`config.mk`:
```
export PLATFORM = ihp-sg13g2
export DESIGN_NAME = ttt_move_sequencer
export DESIGN_NICKNAME = d
export VERILOG_FILES = /design/src/rtl/ttt_move_sequencer.sv
export SDC_FILE = /design/constraint.sdc
export NUM_CORES = 1
export LEC_CHECK = 0
export BUFFER_PORTS_ARGS = -buffer_cell sg13g2_buf_4
export CORE_MARGIN = 35
export CORE_UTILIZATION = 35
export CTS_CLUSTER_DIAMETER = 120
export CTS_CLUSTER_SIZE = 6
export DETAILED_ROUTE_END_ITERATION = 6
export MAX_ROUTING_LAYER = Metal4
export PLACE_DENSITY = 0.62
export SLEW_MARGIN = 30
export SYNTH_ARGS = -nofsm -noshare
export SYNTH_HDL_FRONTEND = slang
export SYNTH_SLANG_ARGS = --single-unit
```
`constraint.sdc`:
```
create_clock -name clk -period 1.45 [get_ports clk]
set_input_delay 0.0725 -clock clk [delete_from_list [all_inputs] [get_ports clk]]
set_output_delay 0.0725 -clock clk [all_outputs]
set_load 0.1 [all_outputs]
```
`src/rtl/ttt_move_sequencer.sv`:
```
`default_nettype none
// ============================================================================
// ttt_move_sequencer : tic-tac-toe match controller and board write arbiter
// Rev 1.0
// ============================================================================
module ttt_move_sequencer #(
  parameter int WIN_TARGET   = 3,
  parameter int TURN_TIMEOUT = 200,
  parameter int TO_W         = 8
) (
  input  logic       clk,
  input  logic       rst_n,
  input  logic       play,
  input  logic       p_req,
  input  logic [3:0] p_pos,
  output logic       p_ack,
  input  logic       c_req,
  input  logic [3:0] c_pos,
  output logic       c_ack,
  output logic [3:0] rd_pos,
  input  logic       cell_occupied,
  output logic       wr_en,
  output logic [3:0] wr_pos,
  output logic [1:0] wr_mark,
  output logic       board_clr,
  input  logic       win,
  input  logic       who,
  input  logic       no_space,
  output logic       turn,
  output logic       illegal,
  output logic       timeout,
  output logic       game_over,
  output logic [3:0] p_score,
  output logic [3:0] c_score,
  output logic       match_over
);

  localparam logic [2:0] c_ST_IDLE      = 3'd0;
  localparam logic [2:0] c_ST_CLEAR     = 3'd1;
  localparam logic [2:0] c_ST_P_WAIT    = 3'd2;
  localparam logic [2:0] c_ST_C_WAIT    = 3'd3;
  localparam logic [2:0] c_ST_WRITE     = 3'd4;
  localparam logic [2:0] c_ST_EVAL      = 3'd5;
  localparam logic [2:0] c_ST_DONE      = 3'd6;
  localparam logic [2:0] c_ST_MATCH_END = 3'd7;

  localparam logic [TO_W-1:0] c_TO_LAST = TO_W'(TURN_TIMEOUT - 1);
  localparam logic [3:0]      c_WIN     = 4'(WIN_TARGET);
  localparam logic [1:0]      c_MARK_P  = 2'b01;
  localparam logic [1:0]      c_MARK_C  = 2'b10;

  logic [2:0]      r_state;
  logic            r_first;
  logic            r_turn;
  logic [TO_W-1:0] r_to_cnt;
  logic [3:0]      r_p_score;
  logic [3:0]      r_c_score;
  logic [3:0]      r_wr_pos;
  logic [1:0]      r_wr_mark;
  logic            r_wr_en;
  logic            r_p_ack;
  logic            r_c_ack;
  logic            r_illegal;
  logic            r_timeout;
  logic            r_board_clr;
  logic            r_game_over;
  logic            r_match_over;

  logic [2:0]      w_next;
  logic            w_req;
  logic [3:0]      w_pos;
  logic            w_pos_ok;
  logic            w_in_wait;
  logic            w_legal;
  logic            w_bad;
  logic            w_expire;
  logic            w_turn_nx;
  logic            w_first_nx;
  logic [3:0]      w_p_score_nx;
  logic [3:0]      w_c_score_nx;
  logic [3:0]      w_wr_pos_nx;
  logic [1:0]      w_wr_mark_nx;

  // Only the side to move is ever looked at; the other requester simply waits.
  assign w_req     = r_turn ? c_req : p_req;
  assign w_pos     = r_turn ? c_pos : p_pos;
  assign w_pos_ok  = (w_pos >= 4'd1) && (w_pos <= 4'd9);
  assign w_in_wait = (r_state == c_ST_P_WAIT) || (r_state == c_ST_C_WAIT);
  assign rd_pos    = w_pos;

  always_comb begin
    w_next       = r_state;
    w_legal      = 1'b0;
    w_bad        = 1'b0;
    w_expire     = 1'b0;
    w_turn_nx    = r_turn;
    w_first_nx   = r_first;
    w_p_score_nx = r_p_score;
    w_c_score_nx = r_c_score;
    w_wr_pos_nx  = r_wr_pos;
    w_wr_mark_nx = r_wr_mark;
    case (r_state)
      c_ST_IDLE: begin
        if (play) w_next = c_ST_CLEAR;
      end
      c_ST_CLEAR: begin
        w_turn_nx = r_first;
        w_next    = r_first ? c_ST_C_WAIT : c_ST_P_WAIT;
      end
      c_ST_P_WAIT, c_ST_C_WAIT: begin
        if (w_req && w_pos_ok && !cell_occupied) begin
          // A legal move beats an expiring turn in the same cycle.
          w_legal      = 1'b1;
          w_wr_pos_nx  = w_pos;
          w_wr_mark_nx = r_turn ? c_MARK_C : c_MARK_P;
          w_next       = c_ST_WRITE;
        end else begin
          w_bad = w_req;
          if (r_to_cnt == c_TO_LAST) begin
            w_expire  = 1'b1;
            w_turn_nx = ~r_turn;
            w_next    = r_turn ? c_ST_P_WAIT : c_ST_C_WAIT;
          end
        end
      end
      c_ST_WRITE: begin
        w_next = c_ST_EVAL;
      end
      c_ST_EVAL: begin
        if (win) begin
          w_next = c_ST_DONE;
          if (!who) begin
            if (r_p_score < c_WIN) w_p_score_nx = r_p_score + 4'd1;
          end else begin
            if (r_c_score < c_WIN) w_c_score_nx = r_c_score + 4'd1;
          end
        end else if (no_space) begin
          w_next = c_ST_DONE;
        end else begin
          w_turn_nx = ~r_turn;
          w_next    = r_turn ? c_ST_P_WAIT : c_ST_C_WAIT;
        end
      end
      c_ST_DONE: begin
        if ((r_p_score == c_WIN) || (r_c_score == c_WIN)) begin
          w_next = c_ST_MATCH_END;
        end else if (play) begin
          w_first_nx = ~r_first;
          w_next     = c_ST_CLEAR;
        end
      end
      c_ST_MATCH_END: begin
        if (play) begin
          w_p_score_nx = 4'd0;
          w_c_score_nx = 4'd0;
          w_first_nx   = 1'b0;
          w_next       = c_ST_CLEAR;
        end
      end
      default: begin
        w_next = c_ST_IDLE;
      end
    endcase
  end

  always_ff @(posedge clk) begin
    if (!rst_n) begin
      r_state      <= c_ST_IDLE;
      r_first      <= 1'b0;
      r_turn       <= 1'b0;
      r_to_cnt     <= '0;
      r_p_score    <= 4'd0;
      r_c_score    <= 4'd0;
      r_wr_pos     <= 4'd0;
      r_wr_mark    <= 2'b00;
      r_wr_en      <= 1'b0;
      r_p_ack      <= 1'b0;
      r_c_ack      <= 1'b0;
      r_illegal    <= 1'b0;
      r_timeout    <= 1'b0;
      r_board_clr  <= 1'b0;
      r_game_over  <= 1'b0;
      r_match_over <= 1'b0;
    end else begin
      r_state      <= w_next;
      r_first      <= w_first_nx;
      r_turn       <= w_turn_nx;
      // Counter restarts on every entry to a wait state and runs while waiting.
      r_to_cnt     <= (w_in_wait && (w_next == r_state)) ? r_to_cnt + 1'b1 : '0;
      r_p_score    <= w_p_score_nx;
      r_c_score    <= w_c_score_nx;
      r_wr_pos     <= w_wr_pos_nx;
      r_wr_mark    <= w_wr_mark_nx;
      r_wr_en      <= w_legal;
      r_p_ack      <= w_legal & ~r_turn;
      r_c_ack      <= w_legal & r_turn;
      r_illegal    <= w_bad;
      r_timeout    <= w_expire;
      r_board_clr  <= (w_next == c_ST_CLEAR);
      r_game_over  <= (w_next == c_ST_DONE) || (w_next == c_ST_MATCH_END);
      r_match_over <= (w_next == c_ST_MATCH_END);
    end
  end

  assign p_ack      = r_p_ack;
  assign c_ack      = r_c_ack;
  assign wr_en      = r_wr_en;
  assign wr_pos     = r_wr_pos;
  assign wr_mark    = r_wr_mark;
  assign board_clr  = r_board_clr;
  assign turn       = r_turn;
  assign illegal    = r_illegal;
  assign timeout    = r_timeout;
  assign game_over  = r_game_over;
  assign p_score    = r_p_score;
  assign c_score    = r_c_score;
  assign match_over = r_match_over;

endmodule
`default_nettype wire
```
# Word level (Yosys, flattened, before mapping)
# Index checks and enable logic that the tools add are counted.
word_totals:
  reg_bits: 35
  in_bits: 17
  out_inout_bits: 27
  elab_cells: 109
classes:
  add_sub_neg: 3
  order_cmp: 4
  eq_ne: 26
  n_mux: 33
  n_bitwise: 6
  reduce_logical: 21
ops:
  columns: ["operator", "n"]
  rows:
  - ["4-bit 2-to-1 mux", 8]
  - ["2-bit inequality test, second input constant", 12]
  - ["3-bit == test, second input constant", 6]
  - ["3-bit 2-to-1 mux", 6]
  - ["3-bit one-hot mux with 6 select lines", 1]
  - ["4-bit one-hot mux with 2 select lines", 2]
  - ["5-bit AND reduction", 3]
  - ["1-bit 2-to-1 mux", 13]
  - ["4-bit by 1-bit adder with 4-bit output, second input constant", 2]
  - ["8-bit by 1-bit adder with 8-bit output, second input constant", 1]
  - ["4-bit by 2-bit == test with 1-bit output, second input constant", 2]
  - ["8-bit == test, second input constant", 1]
  - ["4-bit by 2-bit less-than comparator with 1-bit output, second input constant", 2]
  - ["3-bit by 1-bit == test with 1-bit output, second input constant", 2]
  - ["3-bit by 2-bit == test with 1-bit output, second input constant", 2]
  - ["4-bit by 1-bit >= comparator with 1-bit output, second input constant", 1]
  - ["4-bit <= comparator, second input constant", 1]
  - ["1-bit logical AND", 4]
  - ["1-bit inverter", 4]
  - ["2-bit AND reduction", 2]
  - ["4-bit AND reduction", 1]
  - ["2-bit nonzero test", 2]
  - ["2-bit OR reduction", 2]
  - ["3-bit == test", 1]
  - ["other kinds (9)", 12]

# Longest topological paths before layout
# Gate-level depths: netlist (run 1).
logic_depth:
  ltp_word: 10
  mapped_depth: 6
  ltp_nobuf: 5

# Worst setup path after synthesis (run 1)
# OpenSTA, ideal clock, no wires.
synth_timing:
  path_kind: "register to register"
  from: "reg r_turn (netlist: turn)"
  to: "reg r_wr_pos[0] (netlist: wr_pos[0])"
  setup_time_ps: 131
  t_arrival_ps: 1315
  required_ps: 1319
  slack_ps: 4
  path_stages_with_launch: 5
  path_buffers: 1
  synth_period_minus_slack_ps: 1446
  path_cell_list: "dfrbpq_1 buf_2 mux2_1 nor2b_1 nor3_1"
synth_between:
  elab_chain_cells: 6
  word_cells_on_any_way: 8
  classes_between: "order compare: 2; mux: 2; reduce/logical: 4"
synth_rtl:
  columns: ["element", "line", "source"]
  rows:
  - ["from (decl)", "54", "logic r_turn;"]
  - ["from (signal assigned)", "187", "r_turn <= w_turn_nx;"]
  - ["4-bit 2-to-1 mux *", "86", "assign w_pos = r_turn ? c_pos : p_pos;"]
  - ["named net rd_pos[0]", "20", "output logic [3:0] rd_pos,"]
  - ["4-bit by 1-bit >= comparator with 1-bit output / 4-bit <= comparator (equally long branches)", "87", "assign w_pos_ok = (w_pos >= 4'd1) && (w_pos <= 4'd9);"]
  - ["1-bit logical AND", "87", null]
  - ["1-bit logical AND (2 in a row)", "111", "if (w_req && w_pos_ok && !cell_occupied) begin"]
  - ["2-bit AND reduction (no line)", null, null]
  - ["to (signal assigned)", "192", "r_wr_pos <= w_wr_pos_nx;"]
  - ["to (decl)", "58", "logic [3:0] r_wr_pos;"]
# Mark *: on every way through the listed nets, which the timed path passes. The rest lies on a longest branch.
# A chain may end at the register's enable or synchronous reset.

# Final worst setup path (run 1)
layout_timing:
  from: "reg r_turn (netlist: turn)"
  to: "out rd_pos[3]"
layout_between:
  elab_chain_cells: 1
layout_rtl:
  columns: ["element", "line"]
  rows:
  - ["4-bit 2-to-1 mux", "86"]
  - ["to (decl)", "20"]
# No other way between the ends.

==> results of run 1 <==
-- metal layers --
metal   up-vias  wire length [um]  share of wire [%]  GRT usage, %
Metal4        0               137                1.8             0
Metal2      765              3770                 51          8.59
Metal5        -                 0                  0             -
Metal3       22              3510                 47          6.19
Metal1      897                 -                  -             -
-- cell families (layout without fill, tap and decap cells) --
family                    after synthesis  count (layout)  share of synthesized area (%)
AOI/OAI and AO/OA                      45              45                           13.8
muxes                                   7               7                           3.79
DFF                                    35              35                           50.5
other                                   1              35                          0.214
xor gates and xnor gates                7               7                           2.99
and+or+nand+nor                        95              95                           25.5
buffers and inverters                  14              76                           3.31
-- worst register-to-register path, stage delays in order, from the launching register on --
cell and delay, ps:
dfrbpq_1 240, buf_1 170, a22oi_1 140, or3_1 130, nand3_1 210, buf_1 190
nor2_1 80
-- layout by cell type (no fill, tap or decap), types with 2 or more instances in the layout --
cell	n
nand4_1	2
xnor2_1	3
tiehi	35
a22oi_1	3
nor2b_1	7
or4_1	3
nor3_1	7
a21o_1	3
o21ai_1	13
nor4_2	2
buf_1	11
nand2b_1	6
nand2_1	11
nand3b_1	3
mux2_1	6
dfrbpq_1	35
inv_1	12
nand3_1	5
and2_1	8
nor2_1	31
nor4_1	5
xor2_1	4
a21oi_1	18
buf_4	52
a221oi_1	6
-- power by group --
group          switching, mW  total [mW]  internal, mW
sequential           0.00889        1.33          1.32
combinational          0.132       0.205        0.0731
clock                  0.237       0.475         0.237
total                  0.379        2.01          1.63
-- state kept, by name, summed over array words and instances (netlist names), 2 cells and up --
| signal | cells |
|---|---|
| r_to_cnt | 8 |
| p_score | 4 |
| r_state | 3 |
| wr_pos | 4 |
| wr_mark | 2 |
| c_score | 4 |
-- layout make-up --
cell class	count	area, sq um
Fill cell	553	4860
Sequential cell	35	1710
Multi-Input combinational cell	154	1560
Timing Repair Buffer	54	704
Tie cell	35	254
Clock buffer	9	131
Inverter	8	49.0
Clock inverter	5	27.2
-- metrics by stage --
stage	setup slack, ps	power (mW)
floorplan	4.35	1.48
global placement	202	1.55
detailed placement	189	1.55
CTS	140	2.03
global route	78.3	2.08
finish	165	2.01
-- worst paths after layout --
path,slack [ps],end
setup reg to reg,170,r_to_cnt[4]$_SDFF_PN0_
hold / removal,50,illegal$_SDFF_PP0_
hold reg to reg,290,c_score[3]$_SDFFE_PN0P_
setup / recovery,160,rd_pos[3]
==> key figures, run 1 <==
Logic synthesis
  • Mapped cell area: 0.00340 sq mm
  • Synth area leader: dfrbpq_1
  • Yosys top cell area share: 50.5%
  • Count of cell types in the netlist: 35
  • Largest cells by area after synthesis: dfrbpq_1 (50%), nor2_1 (6.6%), a21oi_1 (4.8%)
  • Most frequent cell after synthesis: dfrbpq_1
  • Seq/Total Area, Yosys: slightly above 50%
  • Main synth FF type: dfrbpq_1
  • Synth Warn #: 1
  • Synth Area per Inst: 16.7 sq um
  • Synthesized instance count: 204
  • Top cells by instance count after synthesis: dfrbpq_1 (35), nor2_1 (31), a21oi_1 (18), o21ai_1 (13), nand2_1 (11)
  • Yosys reg bits: 35

Clock network
  • Maximum clock path buffer count: 2
  • Sink Count: 35
  • # resized after CTS: 0
  • Root buf cell: buf_4
  • Setup bufs post-CTS: 0
  • Cts hold-fix bufs: 0
  • Total number of H-tree levels: 3
  • TritonCTS clock tree: built
  • Worst skew pair latency: 230 ps
  • Clk slew on worst S/H paths: 40 ps
  • Inserted Clock Buffers: 9

Critical path
  • Critical path, cell by cell: buf_1 > buf_1 > mux2_1 > buf_4
  • Critical path's top delay family: buffers and inverters
  • CP Class: reg2out
  • Max incr delay on CP: 250 ps
  • Startpoint types: flip-flop
  • CP Depth: 4
  • Crit-path max FO: 8
  • Worst Reg-to-Reg Cells: 6
  • Launch point of the worst path: turn$_SDFFE_PN0P_
  • R2r startpoint: turn$_SDFFE_PN0P_
  • CP most frequent cell: buf_1
  • WP buf/inv: 3
  • Worst EP arrival: 1210 ps
  • Worst setup EP type: primary output
  • CP max-delay cell: dfrbpq_1
  • Critical Path RT: 1380 ps

Routing
  • Post-route ant nets: 0
  • Iteration-0 DRC count of the detailed router: 84
  • Routed wire length: 7420 um
  • Wire per inst: ~25 um
  • Via count: about 1,700
  • Via density: 5.61
  • Drt pass-1 iters: 4
  • # DRC: 0

Timing
  • Setup tns final: 0 ps
  • Clk_skew: 6.80 ps
  • Slew Limit Fails: 0
  • Max-fanout violation count: 0
  • Fmax: 0.778 GHz
  • RSZ-0062 raised after global routing: no
  • Least-Margin Pin Slew: 259 ps
  • Setup-failing EPs final: 0
  • Final Hold Fails: 0
  • Fin Hold WS: 48.3 ps
  • Slew headroom: 89.7%
  • Final min period: between 1000 and 1500 ps
  • Fin crit share: between 80% and 90%

Flow run
  • Max Cap Violations: 0

Cells and area
  • Nets: 314
  • Final design area excluding fillers: 0.00444 sq mm
  • Antenna fix cells: 0
  • Fin cells: 300
  • Post-layout util: between 40% and 50%
  • Area Growth Syn to Fin: 30.8%
  • Share of layout cells above drive strength 1: 20.0%

Pwr
  • Max IR drop VDD: around 3800 uV
  • Leakage Power: 325 nW
  • Pwr per Cell Area: 453 mW/mm^2

Worst hold path
  • Worst min path class: in2reg
  • Worst hold path depth: 3
  • Hold_sp: c_req

GRT
  • Vias in the first global route: 1,798
  • GRT overflow: 0
  • First-pass GRT wire length: around 11,000 um
  • Overall routing resource usage: 5.03%
  • Largest net degree at the start of global routing: 9
  • Initial antenna violation count: 0

Place
  • Final HPWL DP: 6090 um
  • Number of port buffers: 43
  • Inst Count DP: 286
  • Placement Cell Area: 0.00429 sq mm
  • GPL Wtd Cong: 0.649

Die
  • Core area: 0.00930 sq mm
  • Die height: 169 um
  • Die Wd: 169 um
  • Io pins: 44
  • Row cnt: 25
  • Number of tapcells: 0
  • Initial Util: 36.5%
  • Die area: 0.0284 sq mm

Status
  • Outcome: finished, final reports clean
Power figures use the tool's default switching activity.
==> run 2, diff against run 1 <==
Clock period 1.45 ns to 1.61 ns, I/O delays scaled along.
==> run 2 against run 1 <==
Setup slack better by 170 ps. Sequential cell count stayed put. Design area fell by 0.29%. Combinational power down 10%. Via count is 2.4% lower. Die area unchanged. Clock skew decreased by 3.0 ps. Sequential share of layout area is 0.11 points higher. Largest cell class unchanged. Largest power group unchanged.
==> key figures, run 2 (synthesis gave the netlist of run 1 again) <==
Status
  • Outcome: finished, final reports clean

Timing
  • Fmax: 0.786 GHz
  • Setup tns final: 0 ps (unchanged)
  • Final min period: 1270 ps
  • Worst setup margin: 337 ps (+172 ps)
  • Slew headroom: 87.7% (-2.0 points)
  • Clk_skew: 3.82 ps (-2.98 ps)
  • Least-Margin Pin Slew: 309 ps (+49.9 ps)
  • Setup-failing EPs final: 0 (unchanged)
  • Fin crit share: around 80%
  • Slew Limit Fails: 0 (unchanged)
  • Final Hold Fails: 0 (unchanged)
  • RSZ-0062 raised after global routing: no
  • Max-fanout violation count: 0 (unchanged)

Critical path
  • CP Class: reg2reg
  • R2r setup slk: 340 ps (+170 ps)
  • Worst Reg-to-Reg Cells: 6 (unchanged)
  • Critical Path RT: 1680 ps (+300 ps)
  • Worst setup EP type: flip-flop
  • Worst EP arrival: 1340 ps (+130 ps)
  • Crit-path max FO: 8 (unchanged)
  • Startpoint types: flip-flop

Cells and area
  • Antenna fix cells: 0 (unchanged)
  • Area Growth Syn to Fin: 30.4%
  • Nets: 310 (-1.3%)
  • Fin cells: 296 (-1.3%)
  • Biggest register: r_to_cnt
  • Final design area excluding fillers: 0.00443 sq mm (-0.29%)
  • Commonest non-fill, non-tap cell in the layout: buf_4
  • Layout fillers: 555 (+0.36%)
  • Max reg flops: 8 (unchanged)
  • Most frequent cells in the layout: buf_4 (52), dfrbpq_1 (35), tiehi (35)
  • Post-layout util: 47.6% (-0.14 points)
  • Seq. cell area: 0.00171 sq mm (unchanged)
  • Share of layout cells above drive strength 1: 20.6% (+0.61 points)
  • Multi-input logic area: 0.00156 sq mm (unchanged)

Die
  • Core area: 0.00930 sq mm (unchanged)
  • Initial Util: 36.5% (unchanged)
  • Io pins: 44 (unchanged)
  • Die height: 169 um (unchanged)
  • Die Wd: 169 um (unchanged)
  • Number of tapcells: 0 (unchanged)
  • Die area: 0.0284 sq mm (unchanged)
  • Row cnt: 25 (unchanged)

Clock network
  • Clk slew on worst S/H paths: 40 ps (about the same)
  • Root buf cell: buf_4
  • Setup bufs post-CTS: 0 (unchanged)
  • Inserted Clock Buffers: 9 (unchanged)
  • Cts hold-fix bufs: 0 (unchanged)
  • # resized after CTS: 0 (unchanged)
  • Maximum clock path buffer count: 2 (unchanged)
  • Sink Count: 35 (unchanged)
  • TritonCTS clock tree: built
  • Total number of H-tree levels: 3 (unchanged)
  • Worst skew pair latency: 220 ps (about the same)

Place
  • Final HPWL DP: 6270 um (+2.9%)
  • Dpl ws: 340 ps (+151 ps)
  • Inst Count DP: 282 (-1.4%)
  • Number of port buffers: 43 (unchanged)
  • GPL Wtd Cong: 0.653 (+0.54%)
  • Placement Cell Area: 0.00427 sq mm (-0.30%)

Routing
  • Wire per inst: 25.5 um (+3.2%)
  • Drt pass-1 iters: 4 (unchanged)
  • Routed wire length: 7550 um (+1.8%)
  • Via density: 5.55 (-1.1%)
  • # DRC: 0 (unchanged)
  • Via count: 1,644 (-2.4%)
  • Post-route ant nets: 0 (unchanged)
  • Iteration-0 DRC count of the detailed router: 98 (+17%)

Worst hold path
  • Worst hold path depth: 3 (unchanged)
  • Worst min path class: in2reg

GRT
  • Initial antenna violation count: 0 (unchanged)
  • GRT overflow: 0 (unchanged)
  • Largest net degree at the start of global routing: 9 (unchanged)
  • Vias in the first global route: 1,739 (-3.3%)
  • First-pass GRT wire length: 11,800 um (+2.4%)
  • Overall routing resource usage: 5.21% (+0.18 points)

Flow run
  • Max Cap Violations: 0 (unchanged)

Pwr
  • Max IR drop VDD: 4060 uV (+8.2%)
  • Leakage Power: 325 nW (+0.19%)
  • Pwr per Cell Area: 408 mW/mm^2 (-10%)
run 2: layer usage:
metal	share of wire, %	vias up	routed length [um]	GRT usage [%]
Metal5	0	-	0	-
Metal4	2.4	0	181	0
Metal3	45	41	3370	5.97
Metal2	53	709	4000	9.46
Metal1	-	894	-	-
run 2: critical path, cell delays in order (launching register included):
cell and delay [ps]:
dfrbpq_1 290, buf_1 190, nand3b_1 120, a21oi_1 80, a221oi_1 90, nand2b_1 160, a221oi_1 190
run 2: final timing paths:
check | start | end
setup / recovery | turn$_SDFFE_PN0P_ | match_over$_SDFF_PN0_
hold / removal | c_req | illegal$_SDFF_PP0_
setup reg to reg | turn$_SDFFE_PN0P_ | match_over$_SDFF_PN0_
hold reg to reg | c_score[3]$_SDFFE_PN0P_ | c_score[3]$_SDFFE_PN0P_
run 2: area by class of cell:
cell class	count	share of cell area, %
sequential	35	38.7
inverter	8	1.11
clock inverter	5	0.614
timing repair buffer	50	15.6
tie	35	5.73
multi-input combinational	154	35.3
clock buffer	9	2.95
run 2: report_power, final:
part / total (mW) / internal, mW / switching (mW)
combinational: 0.184 / 0.0651 / 0.119
sequential: 1.20 / 1.19 / 0.00857
clock: 0.422 / 0.214 / 0.208
run 2: per-stage QoR:
stage               power (mW)  hold slack (ps)
floorplan                 1.34              172
detailed placement        1.40              285
finish                    1.81             59.8
global placement          1.40              280
CTS                       1.83             50.3
global route              1.88             43.7
==> run 3, diff against run 2 <==
Clock period 1.61 ns to 1.25 ns, I/O delays scaled along.
==> run 3 against run 2 <==
Wire length is 2.9% lower. Critical endpoint unchanged. First-iteration DRC count shrank 33%. Non-clock buffer count grew 9. Count of clock-buffer cells in the layout up 1. Total power rose by 30%. Highest routed layer unchanged.
==> key figures, run 3 (synthesis gave the netlist of run 1 again) <==
Clock network
  • Inserted Clock Buffers: 9 (unchanged)
  • TritonCTS clock tree: built
  • Maximum clock path buffer count: 2 (unchanged)
  • Worst skew pair latency: 230 ps (about the same)
  • Total number of H-tree levels: 3 (unchanged)
  • Root buf cell: buf_4
  • Sink Count: 35 (unchanged)
  • Clk slew on worst S/H paths: 40 ps (about the same)

Worst hold path
  • Worst min path class: in2reg

Critical path
  • Crit-path max FO: 7 (-1)
  • R2r setup slk: 90 ps (-250 ps)
  • Startpoint types: flip-flop
  • Worst EP arrival: 1240 ps (-100 ps)
  • CP Class: reg2reg
  • Worst setup EP type: flip-flop
  • Critical Path RT: 1330 ps (-350 ps)

Timing
  • Clk_skew: 5.70 ps (+1.88 ps)
  • Slew headroom: 90.3% (+2.6 points)
  • Fmax: 0.861 GHz (+9.6%)
  • Least-Margin Pin Slew: 243 ps (-65.4 ps)
  • Final min period: 1160 ps (-111 ps)
  • Setup tns final: 0 ps (unchanged)
  • Setup-failing EPs final: 0 (unchanged)
  • Final Hold Fails: 0 (unchanged)
  • RSZ-0062 raised after global routing: no
  • Slew Limit Fails: 0 (unchanged)
  • Max-fanout violation count: 0 (unchanged)
  • Fin crit share: 93.0% (+14 points)

Cells and area
  • Max reg flops: 8 (unchanged)
  • Commonest non-fill, non-tap cell in the layout: buf_4
  • Biggest register: r_to_cnt
  • Antenna fix cells: 0 (unchanged)
  • Share of layout cells above drive strength 1: 23.2% (+2.6 points)
  • Most frequent cells in the layout: buf_4 (52), tiehi (35), nor2_1 (31)
  • Area Growth Syn to Fin: 32.9%
  • Layout fillers: 567 (+2.2%)
  • Nets: 319 (+2.9%)

Die
  • Core area: 0.00930 sq mm (unchanged)
  • Row cnt: 25 (unchanged)
  • Die height: 169 um (unchanged)
  • Die area: 0.0284 sq mm (unchanged)
  • Initial Util: 36.5% (unchanged)
  • Die Wd: 169 um (unchanged)
  • Io pins: 44 (unchanged)
  • Number of tapcells: 0 (unchanged)

Flow run
  • Max Cap Violations: 0 (unchanged)

Routing
  • Routed wire length: 7340 um (-2.9%)
  • Wire length on Metal2: 3850 um (-3.7%)
  • Iteration-0 DRC count of the detailed router: 66 (-33%)
  • # DRC: 0 (unchanged)
  • Metal4 WL post-DR: 47 um (-74%)
  • Drt pass-1 iters: 4 (unchanged)
  • Wire per inst: 24.0 um (-6.0%)
  • Via density: 5.39 (-3.0%)
  • Post-route ant nets: 0 (unchanged)
  • Routed wl Metal3: 3440 um (+1.9%)
  • Via count: 1,648 (+0.24%)

GRT
  • Largest net degree at the start of global routing: 9 (unchanged)
  • Overall routing resource usage: 4.85% (-0.36 points)
  • GRT overflow: 0 (unchanged)
  • Initial antenna violation count: 0 (unchanged)
  • Vias in the first global route: 1,730 (-0.52%)
  • First-pass GRT wire length: 11,000 um (-6.5%)

Pwr
  • Pwr per Cell Area: 520 mW/mm^2 (+28%)
  • Leakage Power: 317 nW (-2.5%)
  • Max IR drop VDD: 4560 uV (+12%)
  • Total power: 2.35 mW (+30%)

Place
  • Final HPWL DP: 6090 um (-2.9%)
  • GPL Wtd Cong: 0.657 (+0.67%)
  • Number of port buffers: 43 (unchanged)

Status
  • Outcome: finished, final reports clean
==> run 3: cell count changes in the layout (fill, tap and decap cells not counted), sizes merged <==
cell  delta
buf     +10
==> run 3: cell type report <==
cell class,count,area [sq um],share of cell area (%)
Sequential cell,35,1730,38.2
Multi-Input combinational cell,154,1580,34.9
Timing Repair Buffer,59,746,16.5
Tie cell,35,254,5.62
Clock buffer,10,138,3.05
Inverter,8,49.0,1.08
Clock inverter,5,27.2,0.602
==> run 3: power breakdown <==
part           switching, mW  total [mW]  internal [mW]
Clock                  0.275       0.560          0.284
Sequential            0.0113        1.55           1.54
Combinational          0.155       0.243         0.0885
==> run 3: critical path: stages (launching register included) <==
cell      delay (ps)
dfrbpq_1         250
inv_1            100
nor2_1           180
a221oi_1         180
nand2b_1         130
a221oi_1         160
==> run 3: per-layer routing <==
metal	part of all wire [%]	up-vias	track usage (%)
Metal2	52	728	8.32
Metal1	-	905	-
Metal4	0.64	0	0
Metal3	47	15	5.95
Metal5	0	-	-
==> run 3: path summary, 6_finish.rpt <==
check | start | to | cells past startpoint
worst max-delay path | r_state[1]$_SDFF_PN0_ | match_over$_SDFF_PN0_ | 5
worst min-delay path | c_req | illegal$_SDFF_PP0_ | 3
worst max register to register | r_state[1]$_SDFF_PN0_ | match_over$_SDFF_PN0_ | 5
worst min register to register | p_score[3]$_SDFFE_PN0P_ | p_score[3]$_SDFFE_PN0P_ | 2
==> run 3: repair_timing <==
item | 4_1_cts | 5_1_grt
setup endpoints to repair | 0 | 12
setup buffers | 0 | 1
hold buffers | 0 | 0
gates resized for setup | 0 | 4
==> run 3: through the flow <==
stage	setup slack, ps	cell area, sq um	util, %	hold slack, ps	std cells
finish	88.1	4520	48.6	42.6	306
detailed placement	74.9	4330	46.5	276	290
CTS	58.1	4490	48.3	33.8	305
floorplan	6.93	3660	-	154	238
global placement	85.0	4330	46.5	269	290
global route	3.64	4520	48.6	46.8	306
